$ cat src/rtl/pwm_pkg.sv
// Shared types for the PWM compare generator: FSM states and the config record.
package pwm_pkg;

  // Width of the counter, period and duty fields carried in pwm_cfg_t.
  localparam int unsigned CNT_W = 3;

  typedef enum logic [1:0] {
    IDLE = 2'd0,
    RUN  = 2'd1,
    STOP = 2'd2
  } state_t;

  typedef struct packed {
    logic [CNT_W-1:0] period;
    logic [CNT_W-1:0] duty;
  } pwm_cfg_t;

  // Out-of-reset setting: longest period, waveform held low.
  function automatic pwm_cfg_t reset_cfg();
    pwm_cfg_t c;
    c.period = '1;
    c.duty   = '0;
    return c;
  endfunction

endpackage

$ cat src/rtl/pwm_compare_gen_if.sv
// Valid/ready config port carrying a new period/duty pair.
interface pwm_compare_gen_if #(
  parameter int unsigned LENGTH = 3
);
  logic              cfg_valid;
  logic              cfg_ready;
  logic [LENGTH-1:0] cfg_period;
  logic [LENGTH-1:0] cfg_duty;

  modport master (
    output cfg_valid,
    output cfg_period,
    output cfg_duty,
    input  cfg_ready
  );

  modport slave (
    input  cfg_valid,
    input  cfg_period,
    input  cfg_duty,
    output cfg_ready
  );
endinterface

$ cat src/rtl/pwm_cfg_buffer.sv
// One-entry pending config slot. While idle, accepted configs go straight to the
// active registers; while counting they wait here until the period boundary.
module pwm_cfg_buffer
  import pwm_pkg::*;
(
  input  logic     clk,
  input  logic     rst,
  input  logic     in_valid,
  output logic     in_ready,
  input  pwm_cfg_t in_cfg,
  input  logic     busy,
  input  logic     boundary,
  output pwm_cfg_t active,
  output pwm_cfg_t active_next
);

  pwm_cfg_t active_q, active_d;
  pwm_cfg_t pend_q, pend_d;
  logic     pend_valid_q, pend_valid_d;
  logic     accept;
  logic     apply;

  assign in_ready = !pend_valid_q;
  assign accept   = in_valid && in_ready;
  // An apply needs a full slot and an accept needs an empty one, so the two never
  // collide; a config taken on the boundary edge therefore waits a full period.
  assign apply    = busy && boundary && pend_valid_q;

  // Next-state for active and pending registers.
  always_comb begin
    active_d     = active_q;
    pend_d       = pend_q;
    pend_valid_d = pend_valid_q;
    if (!busy) begin
      if (accept) begin
        active_d = in_cfg;
      end
    end else begin
      if (apply) begin
        active_d     = pend_q;
        pend_valid_d = 1'b0;
      end
      if (accept) begin
        pend_d       = in_cfg;
        pend_valid_d = 1'b1;
      end
    end
  end

  // Config state registers with synchronous reset.
  always_ff @(posedge clk) begin
    if (rst) begin
      active_q     <= reset_cfg();
      pend_q       <= reset_cfg();
      pend_valid_q <= 1'b0;
    end else begin
      active_q     <= active_d;
      pend_q       <= pend_d;
      pend_valid_q <= pend_valid_d;
    end
  end

  assign active      = active_q;
  assign active_next = active_d;

endmodule

$ cat src/rtl/pwm_compare_gen.sv
// PWM generator: free-running modulo counter plus compare stage, with
// double-buffered period/duty that change only at a period boundary.
module pwm_compare_gen
  import pwm_pkg::*;
#(
  parameter int unsigned LENGTH = CNT_W
) (
  input  logic                clk,
  input  logic                rst,
  input  logic                en,
  pwm_compare_gen_if.slave    cfg,
  output logic                pwm_o,
  output logic [LENGTH-1:0]   count_o,
  output logic                period_end_o,
  output logic                busy_o
);

  state_t            state_q, state_d;
  logic [LENGTH-1:0] count_q, count_d;
  logic              pwm_q, pwm_d;
  logic              busy;
  logic              term;
  logic [LENGTH-1:0] count_wrap;
  pwm_cfg_t          in_cfg;
  pwm_cfg_t          active;
  pwm_cfg_t          active_next;

  assign busy       = (state_q != IDLE);
  assign term       = busy && (count_q == active.period);
  assign count_wrap = (count_q == active.period) ? '0 : count_q + LENGTH'(1);

  assign in_cfg.period = cfg.cfg_period;
  assign in_cfg.duty   = cfg.cfg_duty;

  pwm_cfg_buffer u_cfg_buffer (
    .clk         (clk),
    .rst         (rst),
    .in_valid    (cfg.cfg_valid),
    .in_ready    (cfg.cfg_ready),
    .in_cfg      (in_cfg),
    .busy        (busy),
    .boundary    (term),
    .active      (active),
    .active_next (active_next)
  );

  // FSM and counter next-state; pwm is computed from the next count and duty so
  // the registered waveform lines up with the registered count.
  always_comb begin
    state_d = state_q;
    count_d = count_q;
    unique case (state_q)
      IDLE: begin
        count_d = '0;
        if (en) begin
          state_d = RUN;
        end
      end
      RUN: begin
        count_d = count_wrap;
        if (!en) begin
          state_d = term ? IDLE : STOP;
        end
      end
      STOP: begin
        count_d = count_wrap;
        if (en) begin
          state_d = RUN;
        end else if (term) begin
          state_d = IDLE;
        end
      end
      default: begin
        state_d = IDLE;
        count_d = '0;
      end
    endcase
    pwm_d = (state_d != IDLE) && (count_d < active_next.duty);
  end

  // State, counter and waveform registers; reset aborts without draining.
  always_ff @(posedge clk) begin
    if (rst) begin
      state_q <= IDLE;
      count_q <= '0;
      pwm_q   <= 1'b0;
    end else begin
      state_q <= state_d;
      count_q <= count_d;
      pwm_q   <= pwm_d;
    end
  end

  assign pwm_o        = pwm_q;
  assign count_o      = count_q;
  assign period_end_o = term;
  assign busy_o       = busy;

endmodule

$ cat src/flat_wrapper.sv
// flat-port wrapper written by rule: the top's interface ports become plain ports
module pwm_compare_gen_flat import pwm_pkg::*;
#(
  parameter int unsigned LENGTH = CNT_W
)
  (clk, rst, en, pwm_o, count_o, period_end_o, busy_o, cfg_cfg_valid, cfg_cfg_period, cfg_cfg_duty, cfg_cfg_ready);
  pwm_compare_gen_if #(.LENGTH(LENGTH)) cfg_i ();
  input  logic clk;
  input  logic rst;
  input  logic en;
  output logic pwm_o;
  output logic [LENGTH-1:0] count_o;
  output logic period_end_o;
  output logic busy_o;
  input wire logic [$bits(cfg_i.cfg_valid)-1:0] cfg_cfg_valid;
  input wire logic [$bits(cfg_i.cfg_period)-1:0] cfg_cfg_period;
  input wire logic [$bits(cfg_i.cfg_duty)-1:0] cfg_cfg_duty;
  output wire logic [$bits(cfg_i.cfg_ready)-1:0] cfg_cfg_ready;
  assign cfg_i.cfg_valid = cfg_cfg_valid;
  assign cfg_i.cfg_period = cfg_cfg_period;
  assign cfg_i.cfg_duty = cfg_cfg_duty;
  assign cfg_cfg_ready = cfg_i.cfg_ready;
  pwm_compare_gen #(.LENGTH(LENGTH)) u_core (.clk(clk), .rst(rst), .en(en), .cfg(cfg_i), .pwm_o(pwm_o), .count_o(count_o), .period_end_o(period_end_o), .busy_o(busy_o));
endmodule
$ cat config.mk
export PLATFORM = ihp-sg13g2
export DESIGN_NAME = pwm_compare_gen_flat
export DESIGN_NICKNAME = d
export VERILOG_FILES = /design/src/rtl/pwm_pkg.sv /design/src/rtl/pwm_compare_gen_if.sv /design/src/rtl/pwm_cfg_buffer.sv /design/src/rtl/pwm_compare_gen.sv /design/src/flat_wrapper.sv
export SDC_FILE = /design/constraint.sdc
export NUM_CORES = 1
export LEC_CHECK = 0
export ABC_AREA = 1
export CAP_MARGIN = 25
export CORE_UTILIZATION = 40
export CTS_BUF_LIST = sg13g2_buf_2 sg13g2_buf_4 sg13g2_buf_8
export CTS_CLUSTER_SIZE = 4
export DETAILED_ROUTE_END_ITERATION = 10
export DONT_BUFFER_PORTS = 1
export HOLD_SLACK_MARGIN = 0.03
export MAX_ROUTING_LAYER = Metal4
export SYNTH_ARGS = -nofsm -noshare
export SYNTH_HDL_FRONTEND = slang
export SYNTH_SLANG_ARGS = --single-unit
$ cat constraint.sdc
create_clock -name clk -period 1 [get_ports clk]
set_input_delay 0.1 -clock clk [delete_from_list [all_inputs] [get_ports clk]]
set_output_delay 0.1 -clock clk [all_outputs]
set_load 0.005 [all_outputs]
==> summary.md, run 1 <==
| Metric | Value |
|---|---|
| Number of buffers inserted during clock tree synthesis | 5 |
| Worst path required time | 1.07 ns |
| Metal2 wire length | between 1.5 and 2 mm |
| Starting utilization of the core area | 41.9% |
| Measured slew at the worst slew-check pin | around 0.17 ns |
| Yosys synthesis warning count | 1 |
| Max_slew headroom | a little over 90% |
| Sequential share of the synthesized area | between 50% and 60% |
| Post-Synthesis Mean Instance Area | approximately 15 sq um |
| Layout net count | between 150 and 200 |
| Drc violations | 0 |
| Total number of vias | between 900 and 1,000 |
| Input/output buffers | 0 |
| Most frequent cells in the layout | 30 x buf_1, 20 x nand2_1, 19 x tiehi |
| Worst hold slack | a little under 0.05 ns |
| Detailed Route Iter0 Violations | 32 |
| Commonest non-fill, non-tap cell in the layout | buf_1 |
| Combined global-route utilization of all metal layers | around 7.0% |
| Drt via density | 4.97 |
| Final Routed Wirelength | 3.49 mm |
| Number of flip-flops and latches in the synthesized netlist | 19 |
| # H-tree levels | 2 |
| Number of pins with negative max-slew slack in the final report | 0 |
| Final period demand of the worst path | approximately 1.1 ns |
| Number of hold violations in the final report | 0 |
| Antenna violations before repair | 0 |
| Longest Clk Path Bufs | 2 |
| Die area | around 10,000 sq um |
| Violated checks | setup timing |
| Length of routed Metal4 wiring | around 34 um |
| Setup repair after global routing missed its margin | yes |
| Setup WS post-layout | -0.117 ns |
| Pwr per Cell Area | 667 nW/um^2 |
| Area delta synth->final | 31.5% |
| Static Leakage | roughly 0.13 uW |
| Syn Std Cell Area | ~1800 sq um |
| # fillers | 250 |
| Antenna cell count | 0 |
| Overall die width | approximately 100 um |
| Clk sinks | 19 |
| DPL Wire Length | approximately 2.6 mm |
| Critical path launch point type | flop |
| Fraction of layout cells with a size suffix above 1 | between 10% and 20% |
| Count of cell types in the netlist | 20 |
| Post-CTS clock slew at the launch and capture registers of the worst setup and hold paths | roughly 0.070 ns |
| Number of instances in the synthesized netlist | about 120 |
| Placement row count | 17 |
| Number of ports placed on the die boundary | 17 |
| Wire length of the first global-routing pass | ~5.5 mm |
| Total Metal3 wirelength after detailed routing | around 1.6 mm |
| Total congestion overflow after global routing | 0 |
| Kind of path behind the tightest hold check | input pin to flop |
| Result of the run | finished, violations left |
| Vertical die dimension | approximately 100 um |
| Via count of the first global-routing pass | approximately 960 |
| Max-fanout violation count | 0 |
| Category of the critical setup timing path | flop to flop |
| TritonCTS clock tree | done |
| Area of the core | about 4300 sq um |
| Endpoint kind of the worst setup timing path | flop |
| Worst VDD drop | ~4.1 mV |
| Max Clock Skew | 0.0158 ns |
| Highest fanout seen on the critical path | 2 |
| Antenna violation net count after detailed routing | 0 |
| Number of tapcells | 0 |
| Clock root buffer | buf_2 |
| Later-pin clock latency in the skew report | approximately 0.20 ns |
| Period utilisation layout | 112% |
| Max Cap Violations | 0 |
| Pin count of the biggest net entering global routing | 9 |
| Signal arrival time at the worst endpoint | ~1.2 ns |
| Global placement routability congestion | a little under 0.6 |
| Number of setup violations in the final report | 7 |
| Final core occ | 55.1% |
| First-pass iteration count of the detailed router | 4 |
| Average detailed-routed wire length per instance | around 19 um |
| Fmax | approximately 900 MHz |
[Yosys cell counts (all sizes together)]
cell type	number	area, sq um
nor2	17	123
nand4	3	32.7
nor2b	3	27.2
a21oi	9	81.6
xor2	1	14.5
and2	3	27.2
o21ai	9	81.6
dfrbpq	19	931
and3	1	12.7
nand2	22	163
inv	11	59.9
nor3	3	34.5
buf	3	23.6
nand2b	1	9.07
xnor2	4	58.1
nand3	12	109
tiehi	1	7.26
[cell families after synthesis]
logic type / count (synthesis) / share of synthesized area, %
AND/OR/NAND/NOR: 65 / 30.0
flip-flops: 19 / 51.8
AO/OA/AOI/OAI: 18 / 9.09
buffers and inverters: 14 / 4.65
XOR/XNOR: 5 / 4.04
other: 1 / 0.404
[worst max-delay path: stages (launching register included)]
cell and delay, ns:
dfrbpq_2 0.21, xnor2_1 0.10, nand3_1 0.12, buf_2 0.11, nor3_2 0.10, nand2_1 0.07
nand3_1 0.07, nand2_1 0.05, nor2_1 0.06, nor2_1 0.04, nor2b_1 0.05
[per-stage QoR]
stage / instance area, sq um / power [uW] / instances / TNS, ns / setup WS, ns
finish: 2360 / 1580 / 188 / -0.433 / -0.117
global route: 2360 / 1660 / 188 / -1.74 / -0.271
floorplan: 1930 / 1190 / 140 / -0.0698 / -0.0698
detailed placement: 2160 / 1250 / 170 / -0.191 / -0.0818
global placement: 2160 / 1250 / 170 / -0.122 / -0.0727
CTS: 2290 / 1580 / 181 / -0.190 / -0.0887
[where the power goes]
group          switching, uW  internal, uW
combinational            101          81.2
clock                    178           140
sequential              15.7          1060
[registers in the layout, indices dropped and copies added (netlist names)]
name / cells
u_core.pwm_o: 1
u_core.state_q: 2
u_core.u_cfg_buffer.active: 6
u_core.u_cfg_buffer.pend_q: 6
u_core.u_cfg_buffer.pend_valid_q: 1
u_core.count_o: 3
[routing by layer]
| layer | vias to the layer above | track usage [%] | share of wire [%] |
|---|---|---|---|
| Metal1 | 521 | - | - |
| Metal2 | 401 | 12.8 | 54 |
| Metal3 | 13 | 7.85 | 45 |
| Metal4 | 0 | 0 | 0.97 |
| Metal5 | - | - | 0 |
[repair_timing]
item	4_1_cts	5_1_grt
pin swaps	4	4
setup buffers	0	7
setup endpoints to repair	6	19
hold buffers	3	1
resized for setup	3	8
endpoints found under the hold margin	9	1
[path summary, 6_finish.rpt]
kind                                  from                       endpoint  slack [ns]  depth (start not counted)
min reg2reg  u_core.u_cfg_buffer.pend_q[5]  u_core.u_cfg_buffer.pend_q[5]        0.31                          2
min                      cfg_cfg_period[0]  u_core.u_cfg_buffer.pend_q[3]        0.05                          2
max          u_core.u_cfg_buffer.active[4]                   u_core.pwm_o       -0.12                         10
max reg2reg  u_core.u_cfg_buffer.active[4]                   u_core.pwm_o       -0.12                         10
[area by class of cell]
| cell class | instances | area (sq um) | area share [%] |
|---|---|---|---|
| inverters | 11 | 61.7 | 2.61 |
| repair buffers | 43 | 370 | 15.7 |
| clock buffers | 7 | 63.5 | 2.69 |
| multi-input cells | 88 | 786 | 33.3 |
| flip-flops and latches | 19 | 938 | 39.7 |
| tie cells | 19 | 138 | 5.84 |
| clock inverters | 1 | 5.44 | 0.230 |
Power figures use the tool's default switching activity.
==> run 2, diff against run 1 <==
--- a/config.mk
+++ b/config.mk
@@ -9,11 +9,13 @@
 export CAP_MARGIN = 25
 export CORE_UTILIZATION = 40
 export CTS_BUF_LIST = sg13g2_buf_2 sg13g2_buf_4 sg13g2_buf_8
+export CTS_CLUSTER_DIAMETER = 150
 export CTS_CLUSTER_SIZE = 4
 export DETAILED_ROUTE_END_ITERATION = 10
 export DONT_BUFFER_PORTS = 1
 export HOLD_SLACK_MARGIN = 0.03
 export MAX_ROUTING_LAYER = Metal4
+export SETUP_SLACK_MARGIN = 0.5
 export SYNTH_ARGS = -nofsm -noshare
 export SYNTH_HDL_FRONTEND = slang
 export SYNTH_SLANG_ARGS = --single-unit
==> summary.md, run 2 (same netlist as run 1, synthesis figures left out) <==
| Metric | Value |
|---|---|
| Combined global-route utilization of all metal layers | 6.79% (-0.18 points) |
| Antenna cell count | 0 (unchanged) |
| Highest fanout seen on the critical path | 4 (+2) |
| Fraction of layout cells with a size suffix above 1 | 21.4% (+8.1 points) |
| # H-tree levels | 2 (unchanged) |
| Max-fanout violation count | 0 (unchanged) |
| Worst R2R End | u_core.u_cfg_buffer.active[2] |
| Worst path required time | 1.08 ns (about the same) |
| Setup Total Neg Slack | -0.299 ns (+0.134 ns) |
| TritonCTS clock tree | done |
| Result of the run | finished, violations left |
| Drc violations | 0 (unchanged) |
| Drt via density | 4.98 (+0.12%) |
| Static Leakage | 0.122 uW (-6.5%) |
| Number of tapcells | 0 (unchanged) |
| Clk sinks | 19 (unchanged) |
| Number of setup violations in the final report | 9 (+2) |
| Violated checks | setup timing |
| Length of routed Metal4 wiring | 123 um (+260%) |
| Endpoint kind of the worst setup timing path | flop |
| Cells along the critical path | xnor2_1, nand2_1, nor3_2, nand2_2, nand2_1, nand3_1, buf_1, buf_1, and2_1 |
| Register-to-register setup slack | -0.08 ns (+0.03 ns) |
| Area delta synth->final | 37.1% |
| Category of the critical setup timing path | flop to flop |
| Max_slew headroom | 93.5% (+0.33 points) |
| Clock root buffer | buf_2 |
| Period utilisation layout | 108% (-3.4 points) |
| Average detailed-routed wire length per instance | 17.6 um (-5.4%) |
| Number of hold violations in the final report | 0 (unchanged) |
| Layout net count | 201 (+2.0%) |
| Signal arrival time at the worst endpoint | 1.16 ns (-0.03 ns) |
| Start point of the critical path | u_core.count_o[1] |
| Via count of the first global-routing pass | 961 (+0.63%) |
| Final Routed Wirelength | 3.37 mm (-3.4%) |
| Metal2 wire length | 1.78 mm (-5.8%) |
| Overall die width | 102 um (unchanged) |
| Input/output buffers | 0 (unchanged) |
| Later-pin clock latency in the skew report | 0.19 ns (about the same) |
| Pin count of the biggest net entering global routing | 9 (unchanged) |
| Final core occ | 57.4% (+2.3 points) |
| Max Cap Violations | 0 (unchanged) |
| Antenna violation net count after detailed routing | 0 (unchanged) |
| Pwr per Cell Area | 645 nW/um^2 (-3.3%) |
| Highest routing layer actually used | Metal4 |
| DPL Wire Length | 2.60 mm (-0.93%) |
| Setup repair after global routing missed its margin | yes |
| R2R cell count | 9 (-1) |
| Number of buffers inserted during clock tree synthesis | 5 (unchanged) |
| First-pass iteration count of the detailed router | 4 (unchanged) |
| Setup WS post-layout | -0.0835 ns (+0.0336 ns) |
| Post-route cell area | 2460 sq um (+4.2%) |
| Reg-to-Reg Start | u_core.count_o[1] |
| Commonest non-fill, non-tap cell in the layout | buf_1 |
| Vertical die dimension | 102 um (unchanged) |
| Most frequent cells in the layout | 34 x buf_1, 19 x tiehi, 16 x nand2_1 |
| Delay of the slowest cell on the worst path | 0.20 ns (about the same) |
| Number of ports placed on the die boundary | 17 (unchanged) |
| Critical path launch point type | flop |
| Antenna violations before repair | 0 (unchanged) |
| Highest-delay cell along the critical path | dfrbpq_2 |
| Die area | 10,400 sq um (unchanged) |
| Kind of path behind the tightest hold check | input pin to flop |
| Global placement routability congestion | 0.597 (+1.0%) |
| Longest Clk Path Bufs | 2 (unchanged) |
| Post-CTS clock slew at the launch and capture registers of the worst setup and hold paths | 0.06 ns (about the same) |
| Wire length of the first global-routing pass | 5.54 mm (+0.51%) |
| Fmax | 923 MHz (+3.1%) |
| Max Clock Skew | 0.00861 ns (-0.00722 ns) |
| Sum of internal, switching and leakage power | 1590 uW (+0.81%) |
| Total placed instance area | 2150 sq um (-0.50%) |
| Number of pins with negative max-slew slack in the final report | 0 (unchanged) |
| Area of the core | 4290 sq um (unchanged) |
| Final period demand of the worst path | 1.08 ns (-0.0336 ns) |
| Worst VDD drop | 4.44 mV (+9.3%) |
| Starting utilization of the core area | 41.9% (unchanged) |
| Measured slew at the worst slew-check pin | 0.162 ns (-0.00816 ns) |
| Total Metal3 wirelength after detailed routing | 1.47 mm (-6.2%) |
| Total number of vias | 956 (+2.2%) |
| Endpoint of the worst setup timing path | u_core.u_cfg_buffer.active[2] |
| Detailed Route Iter0 Violations | 57 (+78%) |
| Placement row count | 17 (unchanged) |
| Total congestion overflow after global routing | 0 (unchanged) |
[run 2: cell count changes in the layout (fill, tap and decap cells not counted), sizes merged]
cell / change
dlygate4sd3: -2
dlygate4sd2: +1
buf: +5
[run 2: worst min-delay path by stage]
stage	slack, ns	cells after the start	start	end
after floorplan	0.16	1	rst	u_core.count_o[1]
after global routing	0.04	2	cfg_cfg_period[0]	u_core.u_cfg_buffer.pend_q[3]
after detailed placement	0.16	1	rst	u_core.count_o[1]
after global placement	0.16	1	en	u_core.state_q[1]
final	0.05	2	cfg_cfg_period[0]	u_core.u_cfg_buffer.pend_q[3]
after CTS	-0.05	1	rst	u_core.u_cfg_buffer.pend_valid_q
[run 2: critical path, delay by kind of cell, from the launching register on]
family | cells | cell delay (ns)
and+or+nand+nor | 6 | 0.51
DFF | 1 | 0.20
buffers and inverters | 2 | 0.16
xor gates and xnor gates | 1 | 0.10
[run 2: cell type report]
class	count	area, sq um
Sequential cell	19	943
Fill cell	256	1830
Timing Repair Buffer	47	419
Clock inverter	1	5.44
Clock buffer	7	63.5
Tie cell	19	138
Inverter	11	63.5
Multi-Input combinational cell	88	829
[run 2: per-stage QoR]
| stage | std cells | hold slack [ns] | setup slack [ns] |
|---|---|---|---|
| 6_report | 192 | 0.0519 | -0.0835 |
| 3_3_place_gp | 166 | 0.158 | -0.0678 |
| 4_1_cts | 186 | -0.0505 | -0.0726 |
| 3_5_place_dp | 166 | 0.161 | -0.0876 |
| 2_1_floorplan | 140 | 0.156 | -0.0696 |
| 5_1_grt | 192 | 0.0392 | -0.224 |
[run 2: per-layer routing]
metal   vias up  GRT usage, %
Metal3       19          7.54
Metal2      406          12.6
Metal5        -             -
Metal1      531             -
Metal4        0             0
[run 2: repair_timing]
action,4_1_cts,5_1_grt
pin swaps,7,5
setup endpoints to repair,24,26
setup buffers,10,5
hold endpoints to repair,9,6
resized for setup,11,13
hold buffers,2,1
[run 2: where the power goes]
group | switching (uW) | total, uW | internal, uW
Clock | 167 | 307 | 140
Sequential | 16.7 | 1080 | 1060
Combinational | 110 | 202 | 92.5
Total | 293 | 1590 | 1300
